$ cat src/rtl/rle_pkg.sv
// rtl/rle_pkg.sv - shared widths, state encoding and byte-lane helpers for the rle codec
package rle_pkg;

    localparam int RUN_W  = 8;
    localparam int WORD_W = 32;

    typedef enum logic [2:0] {
        S_IDLE,
        S_RD,
        S_RDW,
        S_PROC,
        S_WR,
        S_FLUSH,
        S_DONE
    } state_e;

    function automatic logic [7:0] get_byte(input logic [WORD_W-1:0] word, input logic [1:0] lane);
        return word[{lane, 3'b000} +: 8];
    endfunction

    function automatic logic [WORD_W-1:0] put_byte(input logic [WORD_W-1:0] word,
                                                   input logic [1:0]        lane,
                                                   input logic [7:0]        b);
        logic [WORD_W-1:0] w;
        w = word;
        w[{lane, 3'b000} +: 8] = b;
        return w;
    endfunction

endpackage

$ cat src/rtl/rle_word_packer.sv
// rtl/rle_word_packer.sv - packs output bytes little-endian into 32-bit words
// Flushing clears the buffer, so unused lanes of a partial word read back as zero.
module rle_word_packer
    import rle_pkg::*;
#(
    parameter int SIZE_W = 32
) (
    input  logic              clk,
    input  logic              reset,
    input  logic              clear_i,
    input  logic              push_i,
    input  logic [7:0]        byte_i,
    input  logic              flush_i,
    output logic              word_valid_o,
    output logic              empty_o,
    output logic [WORD_W-1:0] word_data_o,
    output logic [SIZE_W-1:0] byte_cnt_o
);

    logic [WORD_W-1:0] buf_q, buf_d;
    logic [2:0]        fill_q, fill_d;
    logic [SIZE_W-1:0] cnt_q, cnt_d;

    always_comb begin
        buf_d  = buf_q;
        fill_d = fill_q;
        cnt_d  = cnt_q;
        if (clear_i) begin
            buf_d  = '0;
            fill_d = '0;
            cnt_d  = '0;
        end else if (flush_i) begin
            buf_d  = '0;
            fill_d = '0;
        end else if (push_i) begin
            buf_d  = put_byte(buf_q, fill_q[1:0], byte_i);
            fill_d = fill_q + 3'd1;
            cnt_d  = cnt_q + SIZE_W'(1);
        end
    end

    always_ff @(posedge clk or posedge reset) begin
        if (reset) begin
            buf_q  <= '0;
            fill_q <= '0;
            cnt_q  <= '0;
        end else begin
            buf_q  <= buf_d;
            fill_q <= fill_d;
            cnt_q  <= cnt_d;
        end
    end

    assign word_valid_o = fill_q[2];
    assign empty_o      = (fill_q == 3'd0);
    assign word_data_o  = buf_q;
    assign byte_cnt_o   = cnt_q;

endmodule

$ cat src/rtl/rle_codec.sv
// rtl/rle_codec.sv - run-length encoder/decoder working on a word SRAM through port A
// One source byte per PROC cycle; an emitted pair stalls one cycle for its symbol byte.
module rle_codec
    import rle_pkg::*;
#(
    parameter int ADDR_W  = 16,
    parameter int SIZE_W  = 32,
    parameter int MAX_RUN = 255
) (
    input  logic              clk,
    input  logic              reset,
    input  logic              start,
    input  logic              mode,
    input  logic [ADDR_W-1:0] src_addr,
    input  logic [SIZE_W-1:0] src_size,
    input  logic [ADDR_W-1:0] dst_addr,
    output logic [SIZE_W-1:0] dst_size,
    output logic              done,
    output logic              err,
    output logic              port_A_clk,
    output logic [ADDR_W-1:0] port_A_addr,
    output logic              port_A_we,
    output logic [WORD_W-1:0] port_A_data_in,
    input  logic [WORD_W-1:0] port_A_data_out
);

    localparam logic [RUN_W-1:0] MAX_CNT = RUN_W'(MAX_RUN);

    state_e            state_q, state_d;
    logic              mode_q, mode_d;
    logic [ADDR_W-1:0] rd_ptr_q, rd_ptr_d;
    logic [ADDR_W-1:0] wr_ptr_q, wr_ptr_d;
    logic [SIZE_W-1:0] size_q, size_d;
    logic [SIZE_W-1:0] idx_q, idx_d;
    logic [WORD_W-1:0] word_q, word_d;
    logic              word_vld_q, word_vld_d;
    logic [RUN_W-1:0]  run_cnt_q, run_cnt_d;
    logic [7:0]        run_sym_q, run_sym_d;
    logic              pend_q, pend_d;
    logic [7:0]        pend_sym_q, pend_sym_d;
    logic              phase_q, phase_d;
    logic              err_q, err_d;
    logic              done_q, done_d;

    logic              pk_clear, pk_push, pk_flush, pk_full, pk_empty;
    logic [7:0]        pk_byte;
    logic [WORD_W-1:0] pk_word;
    logic              start_acc;
    logic [7:0]        cur_byte;

    rle_word_packer #(.SIZE_W(SIZE_W)) u_packer (
        .clk          (clk),
        .reset        (reset),
        .clear_i      (pk_clear),
        .push_i       (pk_push),
        .byte_i       (pk_byte),
        .flush_i      (pk_flush),
        .word_valid_o (pk_full),
        .empty_o      (pk_empty),
        .word_data_o  (pk_word),
        .byte_cnt_o   (dst_size)
    );

    always_ff @(posedge clk or posedge reset) begin
        if (reset) begin
            state_q    <= S_IDLE;
            mode_q     <= 1'b0;
            rd_ptr_q   <= '0;
            wr_ptr_q   <= '0;
            size_q     <= '0;
            idx_q      <= '0;
            word_q     <= '0;
            word_vld_q <= 1'b0;
            run_cnt_q  <= '0;
            run_sym_q  <= '0;
            pend_q     <= 1'b0;
            pend_sym_q <= '0;
            phase_q    <= 1'b0;
            err_q      <= 1'b0;
            done_q     <= 1'b0;
        end else begin
            state_q    <= state_d;
            mode_q     <= mode_d;
            rd_ptr_q   <= rd_ptr_d;
            wr_ptr_q   <= wr_ptr_d;
            size_q     <= size_d;
            idx_q      <= idx_d;
            word_q     <= word_d;
            word_vld_q <= word_vld_d;
            run_cnt_q  <= run_cnt_d;
            run_sym_q  <= run_sym_d;
            pend_q     <= pend_d;
            pend_sym_q <= pend_sym_d;
            phase_q    <= phase_d;
            err_q      <= err_d;
            done_q     <= done_d;
        end
    end

    // run_cnt_q doubles as the current encode run length and the remaining decode expansion.
    always_comb begin
        state_d    = state_q;
        mode_d     = mode_q;
        rd_ptr_d   = rd_ptr_q;
        wr_ptr_d   = wr_ptr_q;
        size_d     = size_q;
        idx_d      = idx_q;
        word_d     = word_q;
        word_vld_d = word_vld_q;
        run_cnt_d  = run_cnt_q;
        run_sym_d  = run_sym_q;
        pend_d     = pend_q;
        pend_sym_d = pend_sym_q;
        phase_d    = phase_q;
        err_d      = err_q;
        pk_clear   = 1'b0;
        pk_push    = 1'b0;
        pk_byte    = '0;
        start_acc  = 1'b0;
        cur_byte   = get_byte(word_q, idx_q[1:0]);
        unique case (state_q)
            S_IDLE, S_DONE: begin
                if (start) begin
                    start_acc  = 1'b1;
                    pk_clear   = 1'b1;
                    mode_d     = mode;
                    rd_ptr_d   = src_addr;
                    wr_ptr_d   = dst_addr;
                    size_d     = src_size;
                    idx_d      = '0;
                    word_vld_d = 1'b0;
                    run_cnt_d  = '0;
                    pend_d     = 1'b0;
                    phase_d    = 1'b0;
                    err_d      = 1'b0;
                    state_d    = (src_size == '0) ? S_DONE : S_RD;
                end
            end
            S_RD: begin
                rd_ptr_d = rd_ptr_q + ADDR_W'(4);
                state_d  = S_RDW;
            end
            S_RDW: begin
                word_d     = port_A_data_out;
                word_vld_d = 1'b1;
                state_d    = S_PROC;
            end
            S_WR: begin
                wr_ptr_d = wr_ptr_q + ADDR_W'(4);
                state_d  = S_PROC;
            end
            S_FLUSH: begin
                if (!pk_empty) wr_ptr_d = wr_ptr_q + ADDR_W'(4);
                state_d = S_DONE;
            end
            S_PROC: begin
                if (pk_full) begin
                    state_d = S_WR;
                end else if (pend_q) begin
                    pk_push = 1'b1;
                    pk_byte = pend_sym_q;
                    pend_d  = 1'b0;
                end else if (mode_q && !phase_q && run_cnt_q != '0) begin
                    pk_push   = 1'b1;
                    pk_byte   = run_sym_q;
                    run_cnt_d = run_cnt_q - RUN_W'(1);
                end else if (idx_q == size_q) begin
                    if (!mode_q && run_cnt_q != '0) begin
                        pk_push    = 1'b1;
                        pk_byte    = run_cnt_q;
                        pend_d     = 1'b1;
                        pend_sym_d = run_sym_q;
                        run_cnt_d  = '0;
                    end else begin
                        if (mode_q && phase_q) err_d = 1'b1;
                        state_d = S_FLUSH;
                    end
                end else if (!word_vld_q) begin
                    state_d = S_RD;
                end else begin
                    idx_d = idx_q + SIZE_W'(1);
                    if (idx_q[1:0] == 2'd3) word_vld_d = 1'b0;
                    if (!mode_q) begin
                        if (run_cnt_q == '0) begin
                            run_cnt_d = RUN_W'(1);
                            run_sym_d = cur_byte;
                        end else if (cur_byte == run_sym_q && run_cnt_q < MAX_CNT) begin
                            run_cnt_d = run_cnt_q + RUN_W'(1);
                        end else begin
                            pk_push    = 1'b1;
                            pk_byte    = run_cnt_q;
                            pend_d     = 1'b1;
                            pend_sym_d = run_sym_q;
                            run_cnt_d  = RUN_W'(1);
                            run_sym_d  = cur_byte;
                        end
                    end else if (!phase_q) begin
                        if (cur_byte == 8'd0) begin
                            err_d   = 1'b1;
                            state_d = S_FLUSH;
                        end else begin
                            run_cnt_d = cur_byte;
                            phase_d   = 1'b1;
                        end
                    end else begin
                        run_sym_d = cur_byte;
                        phase_d   = 1'b0;
                    end
                end
            end
            default: state_d = S_IDLE;
        endcase
        done_d = (state_d == S_DONE) && !start_acc;
    end

    always_comb begin
        port_A_addr    = '0;
        port_A_we      = 1'b0;
        port_A_data_in = '0;
        pk_flush       = 1'b0;
        unique case (state_q)
            S_RD: port_A_addr = rd_ptr_q;
            S_WR: begin
                port_A_addr    = wr_ptr_q;
                port_A_we      = 1'b1;
                port_A_data_in = pk_word;
                pk_flush       = 1'b1;
            end
            S_FLUSH: begin
                if (!pk_empty) begin
                    port_A_addr    = wr_ptr_q;
                    port_A_we      = 1'b1;
                    port_A_data_in = pk_word;
                    pk_flush       = 1'b1;
                end
            end
            default: ;
        endcase
    end

    assign port_A_clk = clk;
    assign done       = done_q;
    assign err        = err_q;

endmodule

$ cat config.mk
export PLATFORM = asap7
export DESIGN_NAME = rle_codec
export DESIGN_NICKNAME = d
export VERILOG_FILES = /design/src/rtl/rle_pkg.sv /design/src/rtl/rle_word_packer.sv /design/src/rtl/rle_codec.sv
export SDC_FILE = /design/constraint.sdc
export NUM_CORES = 1
export LEC_CHECK = 0
export BUFFER_PORTS_ARGS = -buffer_cell BUFx2_ASAP7_75t_R
export CORE_MARGIN = 1
export CORE_UTILIZATION = 55
export CORNER = TC
export DETAILED_ROUTE_END_ITERATION = 6
export PLACE_DENSITY = 0.82
export SLEW_MARGIN = 20
export SYNTH_ARGS = -nofsm -noshare
export SYNTH_HDL_FRONTEND = slang
export SYNTH_SLANG_ARGS = --single-unit
$ cat constraint.sdc
# times in ps, capacitances in fF
create_clock -name clk -period 770 [get_ports clk]
set_input_delay 115.5 -clock clk [delete_from_list [all_inputs] [get_ports clk]]
set_output_delay 115.5 -clock clk [all_outputs]
set_load 5 [all_outputs]
# == After elaboration in Yosys (flattened, before gate mapping) ==
# Index checks and enable logic that the tools add are counted.
# word_totals
reg_bits,228
in_bits,100
out_inout_bits,84
word_cells,222
# classes
n_addsub,8
n_lt_le_gt_ge,1
eq_ne,35
shifts,3
mux,117
bitwise_logic,4
reduce_logical,36
# op_table
op,count
two-way mux 32 bit,13
two-way mux 8 bit,32
one-hot mux 32 bit (2 select lines),2
one-hot mux 16 bit (3 select lines),2
adder 32 x 1 -> 32 bit (second input constant),2
two-way mux 16 bit,4
two-way mux 3 bit,14
two-way mux 1 bit,41
adder 16 x 3 -> 16 bit (second input constant),2
bitwise mux 32 bit,1
== test 32 bit,1
logical NOT 32 bit,1
one-hot mux 16 bit (2 select lines),1
variable shift 8 x 7 -> 32 bit (first input constant),1
indexed part select 32 x 6 -> 8 bit,1
indexed part select 8 x 7 -> 32 bit,1
AND reduction 8 bit,3
!= test 3 bit (second input constant),7
!= test 2 bit (second input constant),10
logical NOT 8 bit,2
one-hot mux 8 bit (2 select lines),1
one-hot mux 3 bit (5 select lines),1
== test 3 bit (second input constant),4
AND reduction 11 bit,1
other kinds (27),56

# == Depth between registers and ports, before layout ==
# Gate-level depths: netlist of run 1.
# logic_depth
word_depth,17
depth_mapped,13

# == Modules after synthesis ==
# From an unflattened synthesis of run 1, not the netlist that was laid out.
# hier_totals
cells_unflattened,1395
hier_area_um2,200.402
# modules_own_cells
mod,instances,cells_per_inst,area_each_um2,seq_area_each_um2
rle_codec,1,1050,150.830,61.032
rle_word_packer,1,345,49.572,25.398

==> results of run 1 <==
-- how the worst min path moves through the flow --
stage	startpoint	endpoint	slack [ps]	cells past startpoint
3_3_place_gp	pend_sym_q[7]$_DFFE_PP0P_	pend_sym_q[7]$_DFFE_PP0P_	58	1
2_1_floorplan	pend_sym_q[0]$_DFFE_PP0P_	pend_sym_q[0]$_DFFE_PP0P_	56	1
3_5_place_dp	pend_sym_q[0]$_DFFE_PP0P_	pend_sym_q[0]$_DFFE_PP0P_	59	1
4_1_cts	src_addr[0]	rd_ptr_q[0]$_DFFE_PP0P_	31	2
5_1_grt	src_addr[12]	rd_ptr_q[12]$_DFFE_PP0P_	27	2
6_report	src_addr[0]	rd_ptr_q[0]$_DFFE_PP0P_	34	2
-- worst max-delay path: cells and delay by family, from the launching register on --
kind            cells  cell delay (ps)
buf+inv             3              132
compound gates      1               22
simple gates        2              175
flops               1               99
-- power breakdown --
part           switching [W]  internal, W
Combinational       0.000514     0.000448
Clock               0.000128     0.000184
Sequential          0.000144     0.000476
Total               0.000787      0.00111
-- flip-flops by register name, indices dropped and copies added (netlist names), 3 cells and up --
register	count
idx_q	32
pend_sym_q	8
rd_ptr_q	16
run_cnt_q	8
run_sym_q	8
size_q	32
state_q	3
u_packer.byte_cnt_o	32
u_packer.fill_q	3
u_packer.word_data_o	32
word_q	32
wr_ptr_q	16
-- layout make-up --
class | count | share of cell area
Clock buffer | 50 | 0.0334
Inverter | 119 | 0.0231
Multi-Input combinational cell | 953 | 0.441
Sequential cell | 228 | 0.379
Tap cell | 140 | 0.0179
Tie cell | 228 | 0.0437
Timing Repair Buffer | 189 | 0.0621
-- per-layer routing --
| layer | track usage | routed length (um) |
|---|---|---|
| M7 | 0 | 0 |
| M5 | 0.0225 | 125 |
| M6 | 0 | 0 |
| M4 | 0.0250 | 575 |
| M3 | 0.232 | 2080 |
| M2 | 0.286 | 1480 |
-- stage by stage --
stage,hold WS (ps),util,cell area [sq um]
2_1_floorplan,56.0,-,209
3_3_place_gp,57.5,0.613,220
3_5_place_dp,58.7,0.613,220
4_1_cts,30.9,0.634,228
5_1_grt,27.1,0.635,228
6_report,34.1,0.635,228
-- Yosys cell counts, types with 2 or more instances --
library cell / n
OR5x1: 8
INVx1: 117
OR4x1: 38
AO21x1: 93
AND4x1: 13
OR3x1: 80
DFFASRHQNx1: 228
XNOR2x2: 27
OAI22x1: 24
NOR3x1: 8
NAND2x1: 115
AND5x2: 2
AOI21x1: 25
AND3x1: 75
AOI221x1: 3
AO221x1: 3
AND3x2: 2
OA21x2: 118
AO22x1: 4
AO32x1: 29
OR4x2: 2
BUFx3: 8
BUFx2: 73
OA211x2: 52
INVx2: 2
NOR2x1: 24
OAI21x1: 71
AND2x2: 37
AOI22x1: 10
OR2x2: 41
BUFx6f: 7
XOR2x2: 40
AND5x1: 2
-- kinds of logic (layout without fill, tap and decap cells) --
| family | Yosys count | after routing | share of synthesized area |
|---|---|---|---|
| and+or+nand+nor | 450 | 450 | 0.209 |
| AOI/OAI and AO/OA | 436 | 436 | 0.241 |
| DFF | 228 | 228 | 0.434 |
| buffers and inverters | 207 | 358 | 0.0616 |
| xor gates and xnor gates | 67 | 67 | 0.0539 |
| other | 1 | 228 | 0.000220 |
==> impl_results.md, run 1 <==
* Post-synth ARST share at 1.00
* Total power at 0.00190 W
* Inst Count DP at 1856
* # setup viols final at 0
* Max rail drop VDD at 3.24 mV
* Final Slew Violations at 0
* Crit end category: primary output
* CP Cell Sequence: INVx2 -> AND2x2 -> NAND2x1 -> BUFx3 -> OAI22x1 -> BUFx2
* #FFs+latches synth at 228
* Final Cycle Share at 0.869
* Post-CTS Setup Bufs at 0
* CP Launch Point: state_q[2]$_DFF_PP0_
* Num CTS Buffers at 28
* Max cap viols at 0
* Dpl hpwl at 3130 um
* Startpoint types: flop
* Hold-fix buffers, CTS at 0
* Hold Crit Class: in2reg
* Die ar. at 442 sq um
* R2r startpoint: idx_q[0]$_DFFE_PP0P_
* Final hold vios at 0
* Sequential cell area at 86.4 sq um
* Worst-path clk slew at 16 ps
* Post-synth cell types at 41
* Die Ht at 21.0 um
* Port Buf Inserts at 183
* Synth area leader: DFFASRHQNx1
* Worst Tran Pin Value at 313 ps
* Clock Skew at 8.27 ps
* Highest Clock Rate at 1.50 GHz
* Synthesized netlist cell count at 1389
* Number of global-route vias before repair at 13.4k
* CP max stage delay at 99 ps
* Last element of the critical path: port_A_addr[4]
* Core area at 359 sq um
* Power per cell area at 8310 mW/mm^2
* Total GRT Usage at 0.115
* Crit path kind: reg2out
* Starting Density at 0.555
* Unrepaired setup endpoints after global routing: false
* WP data required at 655 ps
* Area grow syn2layout at 14.5%
* Area contributors post-synth: DFFASRHQNx1 43%, OA21x2 6.0%, NAND2x1 5.0%, OAI21x1 4.2%, AO21x1 4.1%
* Top_reg_cell synth: DFFASRHQNx1
* Commonest cells after routing, fill and taps aside: 228 x DFFASRHQNx1, 228 x TIEHIx1, 192 x BUFx2, 118 x OA21x2, 116 x INVx1
* CTS tree: done
* Share of cells above drive strength 1 at 0.323
* Data arrival, critical path at 553 ps
* Synth warn at 1
* Multi-input logic area at 101 sq um
* Pin count of the biggest net entering global routing at 129
* Post-synthesis cell area at 199 sq um
* Relative slew slack at 0.0216
* Post-DR vias/cell at 7.75
* Reg2reg end: u_packer.byte_cnt_o[11]$_DFFE_PP0P_
* CP Max Fanout at 51
* Post-Place Worst Slack at 183 ps
* Worst-skew pair later-pin latency at 103 ps
* Fin worst setup slack at 101 ps
* Syn Area/Cell at 0.143 sq um
* Top cell type's share of synthesized area at 0.434
* Vias at 14.8k
* Gr ovfl total at 0
* Setup TNS at 0 ps
* Post-CTS resize count at 0
* Clock root buffer: BUFx4
* Htree depth at 1
* Leak Pwr at 163 nW
* Nets at 1848
* Reg2Reg Setup Slack at 168 ps
* Final std cells w/o fill at 1907
* Fillers at 1866
* Final Wtd Congestion at 0.584
* 1st-iter DRT viols at 484
* Antenna viol nets, final at 0
* Site Rows at 70
* CTS max path bufs at 3
* First-pass GRT wire length at 6780 um
* # diodes at 0
* Slowest stage cell, crit path: DFFASRHQNx1
* DIE WIDTH at 21.0 um
* WL final at 4270 um
* Run status: finished, final reports clean
* Sequential area share after synthesis at 0.434
* Drt drc at 0
* Drt pass-1 iters at 5
* Final min period at 669 ps
* Reg2reg path depth at 9
* Wirelength per Cell at 2.24 um
* I/O pin total at 184
Note: power is estimated with default switching activity, not from simulation.
==> run 2, diff against run 1 <==
clock period = 840 ps   (was 770 ps; I/O delays follow)
==> run 2 against run 1 <==
Via count about the same. Largest power group unchanged. Hold slack improved by 12 ps. Global-route usage is 0.076 points lower. Clock-buffer cell count up 1.
==> impl_results.md, run 2 (synthesis results as in run 1) <==
* Final Cycle Share at 0.808
* Data arrival, critical path at 552 ps (about the same)
* # setup viols final at 0 (unchanged)
* # diodes at 0 (unchanged)
* Num CTS Buffers at 28 (unchanged)
* WP data required at 714 ps (+59 ps)
* Final hold vios at 0 (unchanged)
* DIE WIDTH at 21.0 um (unchanged)
* Site Rows at 70 (unchanged)
* CP max stage delay at 41 ps (-58 ps)
* Core area at 359 sq um (unchanged)
* Port Buf Inserts at 183 (unchanged)
* Crit end category: primary output
* First-pass GRT wire length at 6680 um (-1.4%)
* Highest Clock Rate at 1.49 GHz
* Final Wtd Congestion at 0.595 (+2.0%)
* Vias at 14.8k (-0.074%)
* Antenna viol nets, final at 0 (unchanged)
* CP most frequent cell: BUFx4
* Commonest cells after routing, fill and taps aside: 228 x DFFASRHQNx1, 228 x TIEHIx1, 190 x BUFx2, 118 x OA21x2, 116 x INVx1
* Worst Tran Pin Value at 255 ps (-58.5 ps)
* Starting Density at 0.555 (unchanged)
* R2r startpoint: idx_q[0]$_DFFE_PP0P_
* Htree depth at 1 (unchanged)
* I/O pin total at 184 (unchanged)
* Total power at 0.00174 W (-8.0%)
* Reg2reg end: u_packer.word_data_o[25]$_DFFE_PP0P_
* Hold-fix buffers, CTS at 0 (unchanged)
* Clock Skew at 9.04 ps (+0.776 ps)
* Run status: finished, final reports clean
* Pin count of the biggest net entering global routing at 133 (+3.1%)
* Inst Count DP at 1859 (+0.16%)
* Hold Crit Class: in2reg
* Dpl hpwl at 3150 um (+0.83%)
* Share of cells above drive strength 1 at 0.325 (+0.00229)
* Power per cell area at 7610 mW/mm^2 (-8.4%)
* CTS tree: done
* Worst-path clk slew at 16 ps (about the same)
* CTS max path bufs at 3 (unchanged)
* Setup TNS at 0 ps (unchanged)
* Post-DR vias/cell at 7.72 (-0.39%)
* Final Slew Violations at 0 (unchanged)
* Final min period at 678 ps
* Last element of the critical path: port_A_clk
* Clock root buffer: BUFx4
* Post-CTS resize count at 0 (unchanged)
* Slowest stage cell, crit path: BUFx4
* Wirelength per Cell at 2.23 um (-0.36%)
* 1st-iter DRT viols at 436 (-9.9%)
* Gr ovfl total at 0 (unchanged)
* Nets at 1851 (+0.16%)
* Startpoint types: clock port
* Area grow syn2layout at 15.1%
* Drt pass-1 iters at 4 (-1)
* Max cap viols at 0 (unchanged)
* CP Cell Sequence: BUFx4 -> BUFx4 -> BUFx8 -> BUFx2
* Hold_ws at 45.7 ps (+11.6 ps)
* Max rail drop VDD at 3.03 mV (-6.5%)
* WL final at 4260 um (about the same)
* Leak Pwr at 166 nW (+1.4%)
* Number of global-route vias before repair at 13.1k (-2.5%)
* CP Launch Point: clk
* Die ar. at 442 sq um (unchanged)
* Unrepaired setup endpoints after global routing: false
* Reg2Reg Setup Slack at 253 ps (+85 ps)
* Crit path kind: clk2out
* Worst-skew pair later-pin latency at 101 ps (about the same)
* CP Max Fanout at 13 (-75%)
* Post-CTS Setup Bufs at 0 (unchanged)
* Die Ht at 21.0 um (unchanged)
* Relative slew slack at 0.204 (+0.183)
* Reg2reg path depth at 9 (unchanged)
* Final std cells w/o fill at 1913 (+0.31%)
* Total GRT Usage at 0.115 (-0.000763)
* Drt drc at 0 (unchanged)
## run 2: cell types whose count changed in the layout (fill, tap and decap cells not counted)
cell and delta:
BUFx8 +1, BUFx6f +1, BUFx24 +1, BUFx3 +1
BUFx4f +1, BUFx10 +1, INVx3 +2, BUFx2 -2
## run 2: how the worst min path moves through the flow
stage / start / endpoint / slack [ps] / cells after the start
4_1_cts: src_addr[12] / rd_ptr_q[12]$_DFFE_PP0P_ / 43 / 2
2_1_floorplan: pend_sym_q[0]$_DFFE_PP0P_ / pend_sym_q[0]$_DFFE_PP0P_ / 56 / 1
3_5_place_dp: pend_sym_q[0]$_DFFE_PP0P_ / pend_sym_q[0]$_DFFE_PP0P_ / 58 / 1
6_report: src_addr[0] / rd_ptr_q[0]$_DFFE_PP0P_ / 46 / 2
3_3_place_gp: pend_sym_q[3]$_DFFE_PP0P_ / pend_sym_q[3]$_DFFE_PP0P_ / 58 / 1
5_1_grt: src_addr[12] / rd_ptr_q[12]$_DFFE_PP0P_ / 39 / 2
## run 2: power by group
part           switching, W  leakage, nW  internal, W
Combinational      0.000472          117     0.000413
Clock              0.000119         10.4     0.000172
Sequential         0.000132         38.1     0.000436
Total              0.000723          166      0.00102
## run 2: per-stage QoR
stage          utilization  area [sq um]  worst slack (ps)
2_1_floorplan            -           209              86.7
3_3_place_gp         0.613           220               269
3_5_place_dp         0.614           221               258
4_1_cts              0.636           228               157
5_1_grt              0.638           229               149
6_report             0.638           229               162
## run 2: layout make-up
cell class	count	area [sq um]
Tap cell	140	4.08
Inverter	119	5.28
Sequential cell	228	86.4
Clock buffer	51	7.74
Clock inverter	2	0.146
Timing Repair Buffer	192	15.1
Tie cell	228	9.97
Fill cell	1802	130
Multi-Input combinational cell	953	101
## run 2: worst max-delay path, delay by kind of cell
kind | cells | cell delay [ps]
buffers and inverters | 4 | 129
## run 2: per-layer routing
layer	up-vias	routed length, um	GRT usage
M1	5384	-	-
M2	8130	1490	0.280
M3	1137	2090	0.231
M4	116	545	0.0274
M5	0	134	0.0235
M6	0	0	0
M7	-	0	0
